--- config.mk ---
export PLATFORM = ihp-sg13g2
export DESIGN_NAME = mem_port_sequencer
export DESIGN_NICKNAME = d
export VERILOG_FILES = /design/src/rtl/mem_port_sequencer.sv
export SDC_FILE = /design/constraint.sdc
export NUM_CORES = 1
export LEC_CHECK = 0
export BUFFER_PORTS_ARGS = -buffer_cell sg13g2_buf_2
export CAP_MARGIN = 20
export CORE_MARGIN = 22
export CORE_UTILIZATION = 30
export DETAILED_ROUTE_END_ITERATION = 10
export GPL_ROUTABILITY_DRIVEN = 0
export PLACE_DENSITY = 0.53
export RECOVER_POWER = 50
export SYNTH_ARGS = -nofsm -noshare
export SYNTH_HDL_FRONTEND = slang
export SYNTH_SLANG_ARGS = --single-unit
--- constraint.sdc ---
create_clock -name clk -period 1.3 [get_ports clk]
set_input_delay 0.26 -clock clk [delete_from_list [all_inputs] [get_ports clk]]
set_output_delay 0.26 -clock clk [all_outputs]
set_load 0.005 [all_outputs]
--- src/rtl/mem_port_sequencer.sv ---
// Shared SRAM port sequencer: arbitrates IF / DM / loader requests
// and drives SETUP -> PULSE -> FINISH strobe timing on the SRAM pins.
module mem_port_sequencer #(
    parameter int ADDR_W      = 18,
    parameter int DATA_W      = 16,
    parameter int WAIT_CYCLES = 2,
    parameter int FAIRNESS    = 4
) (
    input  logic              clk,
    input  logic              rst,
    input  logic              if_req,
    input  logic [ADDR_W-1:0] if_addr,
    output logic              if_done,
    input  logic              dm_req,
    input  logic              dm_we,
    input  logic [ADDR_W-1:0] dm_addr,
    input  logic [DATA_W-1:0] dm_wdata,
    output logic              dm_done,
    input  logic              ld_req,
    input  logic              ld_we,
    input  logic [ADDR_W-1:0] ld_addr,
    input  logic [DATA_W-1:0] ld_wdata,
    output logic              ld_done,
    output logic [DATA_W-1:0] rdata,
    output logic [ADDR_W-1:0] ram_addr,
    output logic [DATA_W-1:0] ram_dout,
    output logic              ram_dout_en,
    input  logic [DATA_W-1:0] ram_din,
    output logic              ram_ce_n,
    output logic              ram_oe_n,
    output logic              ram_we_n,
    output logic              busy,
    output logic [1:0]        grant_id
);

    localparam logic [1:0] S_IDLE   = 2'd0;
    localparam logic [1:0] S_SETUP  = 2'd1;
    localparam logic [1:0] S_PULSE  = 2'd2;
    localparam logic [1:0] S_FINISH = 2'd3;

    localparam logic [1:0] G_NONE = 2'd0;
    localparam logic [1:0] G_IF   = 2'd1;
    localparam logic [1:0] G_DM   = 2'd2;
    localparam logic [1:0] G_LD   = 2'd3;

    localparam int FW = $clog2(FAIRNESS + 1);
    localparam logic [FW-1:0] FAIR_MAX  = FW'(FAIRNESS);
    localparam logic [3:0]    WAIT_LOAD = 4'(WAIT_CYCLES);

    logic [1:0]        state_q, state_d;
    logic [3:0]        pcnt_q, pcnt_d;
    logic [FW-1:0]     fair_q, fair_d;
    logic              we_q, we_d;
    logic [1:0]        grant_q, grant_d;
    logic [ADDR_W-1:0] addr_q, addr_d;
    logic [DATA_W-1:0] dout_q, dout_d;
    logic              dout_en_q, dout_en_d;
    logic              ce_n_q, ce_n_d;
    logic              oe_n_q, oe_n_d;
    logic              we_n_q, we_n_d;
    logic              if_done_q, if_done_d;
    logic              dm_done_q, dm_done_d;
    logic              ld_done_q, ld_done_d;
    logic [DATA_W-1:0] rdata_q, rdata_d;

    logic              if_force;
    logic [1:0]        win;
    logic              win_we;
    logic [ADDR_W-1:0] win_addr;
    logic [DATA_W-1:0] win_wdata;

    // Pick the winner: LD first, then DM unless a starved IF is forced.
    always_comb begin
        if_force  = if_req && (fair_q == FAIR_MAX);
        win       = G_NONE;
        win_we    = 1'b0;
        win_addr  = if_addr;
        win_wdata = dm_wdata;
        if (ld_req) begin
            win = G_LD;
        end else if (dm_req && !if_force) begin
            win = G_DM;
        end else if (if_req) begin
            win = G_IF;
        end
        case (win)
            G_DM: begin
                win_we    = dm_we;
                win_addr  = dm_addr;
                win_wdata = dm_wdata;
            end
            G_LD: begin
                win_we    = ld_we;
                win_addr  = ld_addr;
                win_wdata = ld_wdata;
            end
            default: begin
                win_we    = 1'b0;
                win_addr  = if_addr;
                win_wdata = dm_wdata;
            end
        endcase
    end

    // Next-state and next-pin values; every pin is a flop output.
    always_comb begin
        state_d   = state_q;
        pcnt_d    = pcnt_q;
        fair_d    = fair_q;
        we_d      = we_q;
        grant_d   = grant_q;
        addr_d    = addr_q;
        dout_d    = dout_q;
        dout_en_d = dout_en_q;
        ce_n_d    = ce_n_q;
        oe_n_d    = oe_n_q;
        we_n_d    = we_n_q;
        rdata_d   = rdata_q;
        if_done_d = 1'b0;
        dm_done_d = 1'b0;
        ld_done_d = 1'b0;
        case (state_q)
            S_IDLE: begin
                if (win != G_NONE) begin
                    state_d   = S_SETUP;
                    grant_d   = win;
                    addr_d    = win_addr;
                    we_d      = win_we;
                    dout_en_d = win_we;
                    ce_n_d    = 1'b0;
                    oe_n_d    = win_we;
                    we_n_d    = 1'b1;
                    if (win_we) begin
                        dout_d = win_wdata;
                    end
                    if (!if_req || win == G_IF) begin
                        fair_d = '0;
                    end else if (win == G_DM && fair_q != FAIR_MAX) begin
                        fair_d = fair_q + 1'b1;
                    end
                end
            end
            S_SETUP: begin
                state_d = S_PULSE;
                pcnt_d  = WAIT_LOAD;
                oe_n_d  = we_q;
                we_n_d  = !we_q;
            end
            S_PULSE: begin
                if (pcnt_q <= 4'd1) begin
                    state_d   = S_FINISH;
                    oe_n_d    = 1'b1;
                    we_n_d    = 1'b1;
                    if_done_d = (grant_q == G_IF);
                    dm_done_d = (grant_q == G_DM);
                    ld_done_d = (grant_q == G_LD);
                    if (!we_q) begin
                        rdata_d = ram_din;
                    end
                end else begin
                    pcnt_d = pcnt_q - 4'd1;
                end
            end
            S_FINISH: begin
                state_d   = S_IDLE;
                ce_n_d    = 1'b1;
                oe_n_d    = 1'b1;
                we_n_d    = 1'b1;
                dout_en_d = 1'b0;
                grant_d   = G_NONE;
            end
            default: begin
                state_d = S_IDLE;
            end
        endcase
    end

    // State and pin registers; reset aborts any access in flight.
    always_ff @(posedge clk) begin
        if (rst) begin
            state_q   <= S_IDLE;
            pcnt_q    <= 4'd0;
            fair_q    <= '0;
            we_q      <= 1'b0;
            grant_q   <= G_NONE;
            addr_q    <= '0;
            dout_q    <= '0;
            dout_en_q <= 1'b0;
            ce_n_q    <= 1'b1;
            oe_n_q    <= 1'b1;
            we_n_q    <= 1'b1;
            if_done_q <= 1'b0;
            dm_done_q <= 1'b0;
            ld_done_q <= 1'b0;
            rdata_q   <= '0;
        end else begin
            state_q   <= state_d;
            pcnt_q    <= pcnt_d;
            fair_q    <= fair_d;
            we_q      <= we_d;
            grant_q   <= grant_d;
            addr_q    <= addr_d;
            dout_q    <= dout_d;
            dout_en_q <= dout_en_d;
            ce_n_q    <= ce_n_d;
            oe_n_q    <= oe_n_d;
            we_n_q    <= we_n_d;
            if_done_q <= if_done_d;
            dm_done_q <= dm_done_d;
            ld_done_q <= ld_done_d;
            rdata_q   <= rdata_d;
        end
    end

    assign if_done     = if_done_q;
    assign dm_done     = dm_done_q;
    assign ld_done     = ld_done_q;
    assign rdata       = rdata_q;
    assign ram_addr    = addr_q;
    assign ram_dout    = dout_q;
    assign ram_dout_en = dout_en_q;
    assign ram_ce_n    = ce_n_q;
    assign ram_oe_n    = oe_n_q;
    assign ram_we_n    = we_n_q;
    assign busy        = (state_q != S_IDLE);
    assign grant_id    = grant_q;

endmodule

==> flow_results.xml, run 1 <==
<?xml version="1.0" encoding="UTF-8"?>
<metrics>
  <group name="sta">
    <metric name="min_tclk_post_route" unit="ns">1.19</metric>
    <metric name="report.final.hold_viol_count" unit="">0</metric>
    <metric name="setup_tns" unit="ns">0</metric>
    <metric name="tightest_slew" unit="ns">0.261</metric>
    <metric name="timing.fmax" unit="MHz">839</metric>
    <metric name="hold-worst-slack" unit="ns">0.140</metric>
    <metric name="rsz_0062_raised_after_global_routing" unit="">false</metric>
    <metric name="clock-skew-final" unit="ns">0.00374</metric>
    <metric name="setup_viol" unit="">0</metric>
    <metric name="period_share" unit="%">91.7</metric>
    <metric name="slew_headroom" unit="%">89.6</metric>
    <metric name="count_of_pins_over_their_slew_limit" unit="">0</metric>
    <metric name="drv_fanout" unit="">1</metric>
  </group>
  <group name="setup_path">
    <metric name="reg2regPathDepth" unit="">5</metric>
    <metric name="timing_worst_setup_path_type" unit="">reg2reg</metric>
    <metric name="timing.critical_path.arrival" unit="ns">1.35</metric>
    <metric name="reg2reg_to" unit="">ram_addr[14]</metric>
    <metric name="timing.critical_path.slowest_stage_cell" unit="">sg13g2_dfrbpq_1</metric>
    <metric name="biggest_cell_delay_along_the_critical_path" unit="ns">0.24</metric>
    <metric name="crit_required" unit="ns">1.45</metric>
    <metric name="setup_slack_reg_to_reg" unit="ns">0.11</metric>
    <metric name="crit-reg2reg-launch" unit="">state_q[1]</metric>
    <metric name="cp-start-kind" unit="">register</metric>
    <metric name="worstPathMaxFanout" unit="">8</metric>
    <metric name="crit_path_cell_trace" unit="">nor2_2, and3_2, nand2_2, buf_2, o21ai_1</metric>
    <metric name="setup.worst_path.end_class" unit="">register</metric>
  </group>
  <group name="clock_tree">
    <metric name="cts_num_sinks" unit="">69</metric>
    <metric name="clkTransAtPathRegs" unit="ns">0.03</metric>
    <metric name="tritoncts_clock_tree" unit="">built</metric>
    <metric name="post_cts_resized" unit="">0</metric>
    <metric name="cts_root_buf" unit="">sg13g2_buf_8</metric>
    <metric name="post-cts-setup-buffer-count" unit="">0</metric>
    <metric name="htree_num_levels" unit="">4</metric>
    <metric name="post_cts_hold_buffer_count" unit="">0</metric>
    <metric name="clk_latency" unit="ns">0.29</metric>
    <metric name="clock_tree.buffer_depth" unit="">2</metric>
    <metric name="cts-buffers-inserted" unit="">17</metric>
  </group>
  <group name="floorplan">
    <metric name="fp.dieH" unit="µm">193</metric>
    <metric name="core" unit="µm²">21900</metric>
    <metric name="tapcell.inserted" unit="">0</metric>
    <metric name="num_io_pins" unit="">169</metric>
    <metric name="die_x" unit="µm">193</metric>
    <metric name="dieArea" unit="µm²">37300</metric>
    <metric name="effective_utilization_at_floorplan" unit="%">30.4</metric>
    <metric name="placementRows" unit="">39</metric>
  </group>
  <group name="synthesis">
    <metric name="netlist_top_cells_area" unit="">sg13g2_dfrbpq_1, sg13g2_nand2_1, sg13g2_a21oi_1</metric>
    <metric name="yosysUniqueCellTypes" unit="">34</metric>
    <metric name="syn_avg_cell_area" unit="µm²">16.2</metric>
    <metric name="synth_top_area_share" unit="%">50.7</metric>
    <metric name="yosysWarnings" unit="">1</metric>
    <metric name="post-synth-top-area-cell" unit="">sg13g2_dfrbpq_1</metric>
    <metric name="mappedNetlistArea" unit="µm²">6670</metric>
    <metric name="synth-seq-area-share" unit="%">50.7</metric>
    <metric name="postSynthRegisterBits" unit="">69</metric>
    <metric name="synthCells" unit="">411</metric>
  </group>
  <group name="cells_and_area">
    <metric name="synthToLayoutAreaGrowth" unit="%">42.2</metric>
    <metric name="filler_cell_count" unit="">1394</metric>
    <metric name="layout.nets" unit="">797</metric>
    <metric name="ff_latch_area" unit="µm²">3380</metric>
    <metric name="design_area" unit="µm²">9480</metric>
    <metric name="multi_input_gate_area" unit="µm²">2910</metric>
    <metric name="antenna_cells_inserted" unit="">0</metric>
    <metric name="final_layout_size_suffix_gt1_share" unit="%">19.8</metric>
  </group>
  <group name="global_route">
    <metric name="grt_max_degree" unit="">17</metric>
    <metric name="global_route_wire_length_before_repair" unit="µm">25600</metric>
    <metric name="first_global_vias" unit="">3819</metric>
    <metric name="overall_global_routing_usage" unit="%">6.25</metric>
    <metric name="globalRouteOverflowTotal" unit="">0</metric>
    <metric name="antenna_found_initial" unit="">0</metric>
  </group>
  <group name="detailed_routing">
    <metric name="totalWireLength" unit="µm">17000</metric>
    <metric name="dr.pass1.iters" unit="">4</metric>
    <metric name="drc" unit="">0</metric>
    <metric name="vias" unit="">3476</metric>
    <metric name="first_iter_violations" unit="">130</metric>
    <metric name="wl_per_cell" unit="µm">24.4</metric>
    <metric name="drtAntennaViolNets" unit="">0</metric>
    <metric name="via_per_inst" unit="">4.99</metric>
  </group>
  <group name="worst_hold_path">
    <metric name="whs_path_depth" unit="">3</metric>
    <metric name="hold_path_class" unit="">in2reg</metric>
    <metric name="hold-path-endpoint" unit="">rdata[3]</metric>
    <metric name="hold_path_origin" unit="">ram_din[3]</metric>
  </group>
  <group name="job">
    <metric name="drv_cap" unit="">0</metric>
  </group>
  <group name="run_status">
    <metric name="failed_checks" unit="">fanout limit</metric>
    <metric name="status" unit="">finished, violations left</metric>
  </group>
  <group name="power">
    <metric name="p_leak" unit="nW">826</metric>
    <metric name="power.density" unit="nW/µm²">719</metric>
    <metric name="irDropWorstVdd" unit="V">0.00841</metric>
  </group>
  <group name="placed_design">
    <metric name="placedInstanceArea" unit="µm²">8780</metric>
    <metric name="buffer_ports.inserted" unit="">168</metric>
    <metric name="detailed_place_hpwl" unit="µm">14400</metric>
  </group>
</metrics>
==> registers in the layout, indices dropped and copies added (netlist names) <==
signal       count
state_q          2
ram_ce_n         1
we_q             1
ram_addr        18
ld_done          1
dm_done          1
ram_oe_n         1
ram_dout        16
if_done          1
pcnt_q           4
fair_q           3
ram_dout_en      1
rdata           16
grant_id         2
ram_we_n         1
==> worst max path at each step <==
stage | depth (start not counted) | from | slack, ns | end
3_3_place_gp | 7 | if_req | 0.1 | ram_dout[3]
3_5_place_dp | 6 | ld_req | 0.02 | ram_addr[14]
2_1_floorplan | 6 | dm_req | 0.25 | ram_addr[0]
4_1_cts | 5 | state_q[1] | 0.11 | ram_addr[14]
5_1_grt | 5 | state_q[1] | 0.02 | ram_addr[17]
6_report | 5 | state_q[1] | 0.11 | ram_addr[14]
==> through the flow <==
step	cells	util, %	worst slack (ns)	total power [W]
floorplan	479	-	0.248	0.00386
global placement	669	40.0	0.0966	0.00428
detailed placement	669	40.0	0.0196	0.00429
CTS	697	43.7	0.111	0.00694
global route	697	43.2	0.0173	0.00710
finish	697	43.2	0.108	0.00682
==> metal layers <==
| metal | up-vias | wire, µm | track usage [%] |
|---|---|---|---|
| Metal1 | 1977 | - | - |
| Metal2 | 1465 | 8880 | 15.2 |
| Metal3 | 34 | 7790 | 10.2 |
| Metal4 | 0 | 331 | 0.183 |
| Metal5 | - | 0 | 0 |
==> layout by cell type, fill, tap and decap left out, types with 4 or more instances in the layout <==
master	n
sg13g2_buf_2	110
sg13g2_buf_1	107
sg13g2_nand2_1	76
sg13g2_dfrbpq_1	69
sg13g2_tiehi	69
sg13g2_a21oi_1	45
sg13g2_and2_1	38
sg13g2_a22oi_1	37
sg13g2_o21ai_1	25
sg13g2_inv_1	19
sg13g2_nor2b_1	17
sg13g2_mux2_1	16
sg13g2_buf_16	16
sg13g2_nand3_1	6
sg13g2_nand2b_1	5
sg13g2_nor3_1	5
sg13g2_nor2_1	5
sg13g2_nor4_1	4
==> power by group <==
group / total [W] / switching, W / internal, W
Sequential: 0.00330 / 0.000101 / 0.00320
Clock: 0.00261 / 0.000748 / 0.00186
Combinational: 0.000909 / 0.000474 / 0.000435
==> cells in the mapped netlist <==
library cell / n
sg13g2_nand3_1: 6
sg13g2_and3_2: 1
sg13g2_a21oi_2: 1
sg13g2_o21ai_1: 25
sg13g2_nor3_1: 5
sg13g2_buf_4: 6
sg13g2_xnor2_1: 1
sg13g2_buf_2: 8
sg13g2_nor4_1: 4
sg13g2_a221oi_1: 2
sg13g2_dfrbpq_1: 69
sg13g2_nand2_2: 1
sg13g2_nand2_1: 76
sg13g2_buf_1: 13
sg13g2_tiehi: 1
sg13g2_mux2_1: 16
sg13g2_nor2b_2: 2
sg13g2_nor2_1: 5
sg13g2_nor3_2: 1
sg13g2_or2_1: 2
sg13g2_and2_1: 38
sg13g2_a21o_1: 3
sg13g2_nand3b_1: 3
sg13g2_and3_1: 2
sg13g2_or3_1: 2
sg13g2_inv_1: 8
sg13g2_and4_1: 1
sg13g2_a22oi_1: 37
sg13g2_nor2_2: 1
sg13g2_nor2b_1: 17
sg13g2_nand2b_2: 1
sg13g2_a21oi_1: 45
sg13g2_nand2b_1: 5
sg13g2_buf_8: 3
==> layout make-up <==
class / count / share of cell area, %
clock inverter: 11 / 0.631
sequential: 69 / 35.6
inverter: 8 / 0.459
clock buffer: 17 / 7.90
tie: 69 / 5.28
timing repair buffer: 220 / 19.4
multi-input combinational: 303 / 30.7
==> logic make-up (layout without fill, tap and decap cells) <==
| logic type | after synthesis | count (layout) | synth area share (%) |
|---|---|---|---|
| other | 1 | 69 | 0.109 |
| multiplexers | 16 | 16 | 4.35 |
| AND/OR/NAND/NOR | 173 | 173 | 22.3 |
| AO/OA/AOI/OAI | 113 | 113 | 16.8 |
| buffers and inverters | 38 | 256 | 5.52 |
| XOR/XNOR | 1 | 1 | 0.218 |
| flip-flops | 69 | 69 | 50.7 |
==> critical path: cells and delay by family, from the launching register on <==
kind | cells | cell delay, ns
AND/OR/NAND/NOR | 3 | 0.55
AO/OA/AOI/OAI | 1 | 0.11
flip-flops | 1 | 0.24
buffers and inverters | 1 | 0.16
No activity file was read; power rests on OpenSTA's default activity.
==> run 2, diff against run 1 <==
--- a/config.mk
+++ b/config.mk
@@ -11,7 +11,7 @@
 export CORE_UTILIZATION = 30
 export DETAILED_ROUTE_END_ITERATION = 10
 export GPL_ROUTABILITY_DRIVEN = 0
-export PLACE_DENSITY = 0.53
+export PLACE_DENSITY = 0.56
 export RECOVER_POWER = 50
 export SYNTH_ARGS = -nofsm -noshare
 export SYNTH_HDL_FRONTEND = slang
==> constraint.sdc (replaced) <==
create_clock -name clk -period 0.95 [get_ports clk]
set_input_delay 0.19 -clock clk [delete_from_list [all_inputs] [get_ports clk]]
set_output_delay 0.19 -clock clk [all_outputs]
set_load 0.005 [all_outputs]
==> run 2 against run 1 <==
Net effect: the run ends with fanout limit, setup timing unresolved; via count up 9.1%; non-clock buffer count up 61; first-iteration DRC count down 3.1%; largest power group unchanged.
==> flow_results.xml, run 2 (same netlist as run 1, synthesis figures left out) <==
<?xml version="1.0" encoding="UTF-8"?>
<metrics>
  <group name="run_status">
    <metric name="status" unit="">finished, violations left</metric>
    <metric name="failed_checks" unit="">fanout limit, setup timing</metric>
  </group>
  <group name="floorplan">
    <metric name="core" unit="µm²">21900</metric>
    <metric name="tapcell.inserted" unit="">0</metric>
    <metric name="die_x" unit="µm">193</metric>
    <metric name="num_io_pins" unit="">169</metric>
    <metric name="dieArea" unit="µm²">37300</metric>
    <metric name="fp.dieH" unit="µm">193</metric>
    <metric name="placementRows" unit="">39</metric>
    <metric name="effective_utilization_at_floorplan" unit="%">30.4</metric>
  </group>
  <group name="setup_path">
    <metric name="cp-start-kind" unit="">register</metric>
    <metric name="crit-reg2reg-launch" unit="">fair_q[2]</metric>
    <metric name="reg2regPathDepth" unit="">7</metric>
    <metric name="crit_path_cell_trace" unit="">nor2b_2, buf_2, buf_1, a21o_2, buf_8, a22oi_1, o21ai_1</metric>
    <metric name="timing.critical_path.depth" unit="">7</metric>
    <metric name="worstPathMaxFanout" unit="">8</metric>
    <metric name="timing.critical_path.max_delay_family" unit="">compound AO/OA/AOI/OAI gates</metric>
    <metric name="timing.critical_path.slowest_stage_cell" unit="">sg13g2_dfrbpq_2</metric>
    <metric name="setup_slack_reg_to_reg" unit="ns">-0.11</metric>
    <metric name="reg2reg_to" unit="">ram_addr[17]</metric>
    <metric name="setup.worst_path.end_class" unit="">register</metric>
    <metric name="crit_required" unit="ns">1.11</metric>
    <metric name="timing.critical_path.arrival" unit="ns">1.21</metric>
    <metric name="biggest_cell_delay_along_the_critical_path" unit="ns">0.18</metric>
    <metric name="critical_path.n_buffers_inverters" unit="">3</metric>
    <metric name="timing_worst_setup_path_type" unit="">reg2reg</metric>
  </group>
  <group name="detailed_routing">
    <metric name="totalWireLength" unit="µm">18700</metric>
    <metric name="via_per_inst" unit="">5.01</metric>
    <metric name="drtAntennaViolNets" unit="">0</metric>
    <metric name="dr.pass1.iters" unit="">4</metric>
    <metric name="vias" unit="">3794</metric>
    <metric name="drc" unit="">0</metric>
    <metric name="wl_per_cell" unit="µm">24.6</metric>
    <metric name="first_iter_violations" unit="">126</metric>
  </group>
  <group name="sta">
    <metric name="min_tclk_post_route" unit="ns">1.06</metric>
    <metric name="timing.fmax" unit="MHz">947</metric>
    <metric name="report.final.hold_viol_count" unit="">0</metric>
    <metric name="count_of_pins_over_their_slew_limit" unit="">0</metric>
    <metric name="period_share" unit="%">111</metric>
    <metric name="tightest_slew" unit="ns">0.268</metric>
    <metric name="clock-skew-final" unit="ns">0.00817</metric>
    <metric name="setup_slack" unit="ns">-0.106</metric>
    <metric name="drv_fanout" unit="">1</metric>
    <metric name="slew_headroom" unit="%">89.3</metric>
    <metric name="rsz_0062_raised_after_global_routing" unit="">true</metric>
    <metric name="setup_viol" unit="">50</metric>
  </group>
  <group name="clock_tree">
    <metric name="clock_tree.buffer_depth" unit="">2</metric>
    <metric name="cts_root_buf" unit="">sg13g2_buf_8</metric>
    <metric name="clkTransAtPathRegs" unit="ns">0.03</metric>
    <metric name="cts_num_sinks" unit="">69</metric>
    <metric name="clk_latency" unit="ns">0.30</metric>
    <metric name="tritoncts_clock_tree" unit="">built</metric>
    <metric name="cts-buffers-inserted" unit="">17</metric>
    <metric name="htree_num_levels" unit="">4</metric>
  </group>
  <group name="global_route">
    <metric name="first_global_vias" unit="">4102</metric>
    <metric name="global_route_wire_length_before_repair" unit="µm">27100</metric>
    <metric name="overall_global_routing_usage" unit="%">6.53</metric>
    <metric name="grt_max_degree" unit="">17</metric>
    <metric name="globalRouteOverflowTotal" unit="">0</metric>
    <metric name="antenna_found_initial" unit="">0</metric>
  </group>
  <group name="worst_hold_path">
    <metric name="whs_path_depth" unit="">3</metric>
    <metric name="hold_path_class" unit="">in2reg</metric>
    <metric name="hold_path_origin" unit="">ram_din[14]</metric>
    <metric name="hold-path-endpoint" unit="">rdata[14]</metric>
  </group>
  <group name="cells_and_area">
    <metric name="fin_cells" unit="">758</metric>
    <metric name="fin_util" unit="%">48.7</metric>
    <metric name="layout.nets" unit="">858</metric>
    <metric name="synthToLayoutAreaGrowth" unit="%">60.2</metric>
    <metric name="design_area" unit="µm²">10700</metric>
    <metric name="layout.cells.most_common_list" unit="">sg13g2_buf_2, sg13g2_buf_1, sg13g2_tiehi</metric>
    <metric name="largest_register_ff_count" unit="">18</metric>
    <metric name="antenna_cells_inserted" unit="">0</metric>
    <metric name="layout.cells.most_common" unit="">sg13g2_buf_2</metric>
    <metric name="final_layout_size_suffix_gt1_share" unit="%">35.2</metric>
  </group>
  <group name="power">
    <metric name="power.density" unit="nW/µm²">937</metric>
    <metric name="total_power" unit="W">0.0100</metric>
    <metric name="p_leak" unit="nW">767</metric>
    <metric name="irDropWorstVdd" unit="V">0.0244</metric>
  </group>
  <group name="placed_design">
    <metric name="detailed_place_hpwl" unit="µm">14900</metric>
    <metric name="place_inst" unit="">708</metric>
    <metric name="placedInstanceArea" unit="µm²">9270</metric>
    <metric name="pre_cts_ws" unit="ns">-0.220</metric>
    <metric name="buffer_ports.inserted" unit="">168</metric>
  </group>
  <group name="job">
    <metric name="drv_cap" unit="">0</metric>
  </group>
</metrics>
[run 2: cell types whose count changed in the layout (fill, tap and decap cells not counted), moves of 16 or more]
cell and delta:
sg13g2_buf_2 +48, sg13g2_nand2_1 -25, sg13g2_nand2_2 +25, sg13g2_buf_8 +18
sg13g2_a21oi_1 -16, sg13g2_a21oi_2 +16
[run 2: report_power, final]
part / switching [W] / internal (W)
combinational: 0.000825 / 0.00104
sequential: 0.000144 / 0.00438
clock: 0.00107 / 0.00255
total: 0.00204 / 0.00797
[run 2: area by class of cell]
class                           count  area (µm²)
Sequential cell                    69        3390
Inverter                            8        45.4
Timing Repair Buffer              281        2770
Fill cell                        1362       11300
Multi-Input combinational cell    303        3180
Clock buffer                       17         749
Clock inverter                     11        59.9
Tie cell                           69         501
[run 2: how the worst max path moves through the flow]
| stage | from | endpoint | slack (ns) |
|---|---|---|---|
| 2_1_floorplan | fair_q[2] | ram_dout[10] | -0.04 |
| 3_5_place_dp | ld_req | ram_dout[9] | -0.22 |
| 5_1_grt | fair_q[2] | ram_dout[12] | -0.20 |
| 6_report | fair_q[2] | ram_addr[17] | -0.11 |
| 4_1_cts | fair_q[2] | ram_dout[12] | -0.15 |
| 3_3_place_gp | if_req | ram_dout[8] | -0.16 |
[run 2: metrics by stage]
stage	TNS (ns)	hold WS, ns
floorplan	-0.536	0.262
global placement	-6.52	0.276
detailed placement	-8.30	0.289
CTS	-3.48	0.0425
global route	-7.07	0.0376
finish	-2.69	0.0677
[run 2: metal layers]
metal,vias up,global-route usage (%),wire length (µm)
Metal5,-,0,0
Metal4,0,0,256
Metal2,1642,15.9,10400
Metal1,2097,-,-
Metal3,55,10.7,7990
[run 2: what timing repair did]
action	4_1_cts	5_1_grt
resized for setup	19	64
cloned	0	0
endpoints found under the setup margin	57	65
hold buffers	0	0
setup buffers	12	14
pin swaps	13	36
[run 2: tightest hold or removal path: cells and delay by family]
kind	cells	cell delay (ns)
compound gates	1	0.04
simple gates	1	0.03
buf+inv	1	0.06
==> run 3, diff against run 2 <==
--- a/config.mk
+++ b/config.mk
@@ -11,8 +11,9 @@
 export CORE_UTILIZATION = 30
 export DETAILED_ROUTE_END_ITERATION = 10
 export GPL_ROUTABILITY_DRIVEN = 0
-export PLACE_DENSITY = 0.56
+export PLACE_DENSITY = 0.53
 export RECOVER_POWER = 50
+export REMOVE_ABC_BUFFERS = 1
 export SYNTH_ARGS = -nofsm -noshare
 export SYNTH_HDL_FRONTEND = slang
 export SYNTH_SLANG_ARGS = --single-unit
==> constraint.sdc (replaced) <==
create_clock -name clk -period 1.3 [get_ports clk]
set_input_delay 0.26 -clock clk [delete_from_list [all_inputs] [get_ports clk]]
set_output_delay 0.26 -clock clk [all_outputs]
set_load 0.005 [all_outputs]
==> run 3 against run 2 <==
Net effect: sequential share of layout area grew 3.7 points; final cell count shrank 7.9%; largest power group unchanged; clock skew grew 0.0098 ns; combinational power shrank 48%; fmax shrank 7.7%; largest cell class unchanged; the run ends with fanout limit unresolved; critical endpoint is now ram_dout[2]; global-route usage grew 0.077 points.
==> flow_results.xml, run 3 (same netlist as run 1, synthesis figures left out) <==
<?xml version="1.0" encoding="UTF-8"?>
<metrics>
  <group name="setup_path">
    <metric name="crit-reg2reg-launch" unit="">fair_q[2]</metric>
    <metric name="crit_path_cell_trace" unit="">nor2b_2, a21oi_1, o21ai_1, buf_4, buf_8, mux2_1</metric>
    <metric name="setup_slack_reg_to_reg" unit="ns">0.16</metric>
    <metric name="timing_worst_setup_path_type" unit="">reg2reg</metric>
    <metric name="crit_required" unit="ns">1.47</metric>
    <metric name="timing.critical_path.max_delay_family" unit="">buffers and inverters</metric>
    <metric name="setup.worst_path.end_class" unit="">register</metric>
    <metric name="reg2regPathDepth" unit="">6</metric>
    <metric name="timing.critical_path.slowest_stage_cell" unit="">sg13g2_dfrbpq_1</metric>
    <metric name="critical_path.n_buffers_inverters" unit="">2</metric>
    <metric name="worstPathMaxFanout" unit="">7</metric>
    <metric name="biggest_cell_delay_along_the_critical_path" unit="ns">0.20</metric>
    <metric name="timing.critical_path.arrival" unit="ns">1.31</metric>
    <metric name="cp-start-kind" unit="">register</metric>
    <metric name="reg2reg_to" unit="">ram_dout[2]</metric>
  </group>
  <group name="cells_and_area">
    <metric name="layout.cells.most_common_list" unit="">sg13g2_buf_2, sg13g2_buf_1, sg13g2_nand2_1</metric>
    <metric name="final_layout_size_suffix_gt1_share" unit="%">21.3</metric>
    <metric name="layout.cells.most_common" unit="">sg13g2_buf_2</metric>
    <metric name="fin_cells" unit="">698</metric>
    <metric name="largest_register_ff_count" unit="">18</metric>
    <metric name="layout.nets" unit="">798</metric>
    <metric name="antenna_cells_inserted" unit="">0</metric>
    <metric name="synthToLayoutAreaGrowth" unit="%">43.3</metric>
    <metric name="filler_cell_count" unit="">1412</metric>
    <metric name="design_area" unit="µm²">9550</metric>
  </group>
  <group name="floorplan">
    <metric name="placementRows" unit="">39</metric>
    <metric name="die_x" unit="µm">193</metric>
    <metric name="dieArea" unit="µm²">37300</metric>
    <metric name="effective_utilization_at_floorplan" unit="%">30.4</metric>
    <metric name="core" unit="µm²">21900</metric>
    <metric name="fp.dieH" unit="µm">193</metric>
    <metric name="num_io_pins" unit="">169</metric>
    <metric name="tapcell.inserted" unit="">0</metric>
  </group>
  <group name="clock_tree">
    <metric name="cts_root_buf" unit="">sg13g2_buf_8</metric>
    <metric name="htree_num_levels" unit="">4</metric>
    <metric name="clkTransAtPathRegs" unit="ns">0.03</metric>
    <metric name="tritoncts_clock_tree" unit="">built</metric>
    <metric name="clk_latency" unit="ns">0.30</metric>
    <metric name="cts-buffers-inserted" unit="">17</metric>
    <metric name="cts_num_sinks" unit="">69</metric>
    <metric name="post_cts_hold_buffer_count" unit="">0</metric>
    <metric name="clock_tree.buffer_depth" unit="">2</metric>
  </group>
  <group name="detailed_routing">
    <metric name="drtAntennaViolNets" unit="">0</metric>
    <metric name="via_per_inst" unit="">5.06</metric>
    <metric name="dr.pass1.iters" unit="">4</metric>
    <metric name="vias" unit="">3529</metric>
    <metric name="totalWireLength" unit="µm">18000</metric>
    <metric name="drc" unit="">0</metric>
    <metric name="wl_per_cell" unit="µm">25.9</metric>
    <metric name="first_iter_violations" unit="">143</metric>
  </group>
  <group name="power">
    <metric name="irDropWorstVdd" unit="V">0.0310</metric>
    <metric name="switchingPower" unit="W">0.00136</metric>
    <metric name="internal-power" unit="W">0.00553</metric>
    <metric name="power.share.combinational" unit="%">13.9</metric>
    <metric name="clock_power_share" unit="%">38.1</metric>
    <metric name="p_leak" unit="nW">816</metric>
    <metric name="power.density" unit="nW/µm²">720</metric>
    <metric name="sw_frac_of_total" unit="%">19.7</metric>
    <metric name="seqPwrFrac" unit="%">48.0</metric>
  </group>
  <group name="run_status">
    <metric name="failed_checks" unit="">fanout limit</metric>
    <metric name="status" unit="">finished, violations left</metric>
  </group>
  <group name="placed_design">
    <metric name="detailed_place_hpwl" unit="µm">15200</metric>
    <metric name="placedInstanceArea" unit="µm²">8790</metric>
    <metric name="place_inst" unit="">664</metric>
    <metric name="buffer_ports.inserted" unit="">168</metric>
  </group>
  <group name="global_route">
    <metric name="overall_global_routing_usage" unit="%">6.60</metric>
    <metric name="grt_max_degree" unit="">17</metric>
    <metric name="first_global_vias" unit="">3914</metric>
    <metric name="globalRouteOverflowTotal" unit="">0</metric>
    <metric name="global_route_wire_length_before_repair" unit="µm">26900</metric>
    <metric name="antenna_found_initial" unit="">0</metric>
  </group>
  <group name="sta">
    <metric name="tightest_slew" unit="ns">0.240</metric>
    <metric name="drv_fanout" unit="">1</metric>
    <metric name="count_of_pins_over_their_slew_limit" unit="">0</metric>
    <metric name="report.final.hold_viol_count" unit="">0</metric>
    <metric name="clock-skew-final" unit="ns">0.0180</metric>
    <metric name="period_share" unit="%">88.0</metric>
    <metric name="setup_viol" unit="">0</metric>
    <metric name="rsz_0062_raised_after_global_routing" unit="">false</metric>
    <metric name="slew_headroom" unit="%">90.4</metric>
    <metric name="timing.fmax" unit="MHz">874</metric>
    <metric name="min_tclk_post_route" unit="ns">1.14</metric>
  </group>
  <group name="worst_hold_path">
    <metric name="hold_path_origin" unit="">ram_din[12]</metric>
    <metric name="hold-path-endpoint" unit="">rdata[12]</metric>
    <metric name="hold_path_class" unit="">in2reg</metric>
    <metric name="whs_path_depth" unit="">3</metric>
  </group>
  <group name="job">
    <metric name="drv_cap" unit="">0</metric>
  </group>
</metrics>
[run 3: changes by cell type in the layout (fill, tap and decap cells not counted), sizes merged]
cell | before | now
buf | 298 | 238
[run 3: worst max path at each step]
stage,cells after the start,startpoint,endpoint
CTS,6,fair_q[2],ram_dout[2]
global placement,7,if_req,ram_dout[1]
finish,6,fair_q[2],ram_dout[2]
floorplan,4,if_req,ram_dout[0]
detailed placement,7,if_req,ram_dout[6]
global route,5,state_q[1],rdata[0]
[run 3: routing by layer]
layer	global-route usage, %	routed length (µm)	share of wire, %
Metal4	0	137	0.76
Metal2	14.8	8840	49
Metal3	11.9	9080	50
Metal5	0	0	0
[run 3: power groups by stage]
stage               Sequential, W  Clock (W)  Combinational [W]
floorplan                 0.00331          0           0.000445
global placement          0.00333          0           0.000965
detailed placement        0.00333          0           0.000975
CTS                       0.00331    0.00267           0.000978
global route              0.00333    0.00278            0.00107
finish                    0.00330    0.00262           0.000958
[run 3: per-stage QoR]
stage	power, W	hold WS (ns)	TNS, ns	setup slack, ns	utilization [%]
detailed placement	0.00431	0.286	0	0.0271	40.0
CTS	0.00696	0.123	0	0.102	43.7
floorplan	0.00376	0.262	-4.63	-0.258	-
finish	0.00688	0.137	0	0.156	43.6
global placement	0.00430	0.279	0	0.0478	40.0
global route	0.00718	0.109	0	0.00153	43.6
[run 3: layout make-up]
class | instances | area, µm² | share of cell area [%]
Inverter | 8 | 43.5 | 0.456
Multi-Input combinational cell | 303 | 2910 | 30.5
Timing Repair Buffer | 221 | 1910 | 20.0
Clock inverter | 11 | 59.9 | 0.627
Clock buffer | 17 | 749 | 7.84
Tie cell | 69 | 501 | 5.24
Sequential cell | 69 | 3380 | 35.4
[run 3: timing repair]
action,CTS,global route
setup buffers,0,6
setup endpoints to repair,0,5
endpoints found under the hold margin,0,0
gates resized for setup,0,1
[run 3: worst reg2reg max path, stage delays in order (launching register included)]
cell             delay [ns]
sg13g2_dfrbpq_1        0.20
sg13g2_nor2b_2         0.17
sg13g2_a21oi_1         0.09
sg13g2_o21ai_1         0.16
sg13g2_buf_4           0.17
sg13g2_buf_8           0.09
sg13g2_mux2_1          0.15
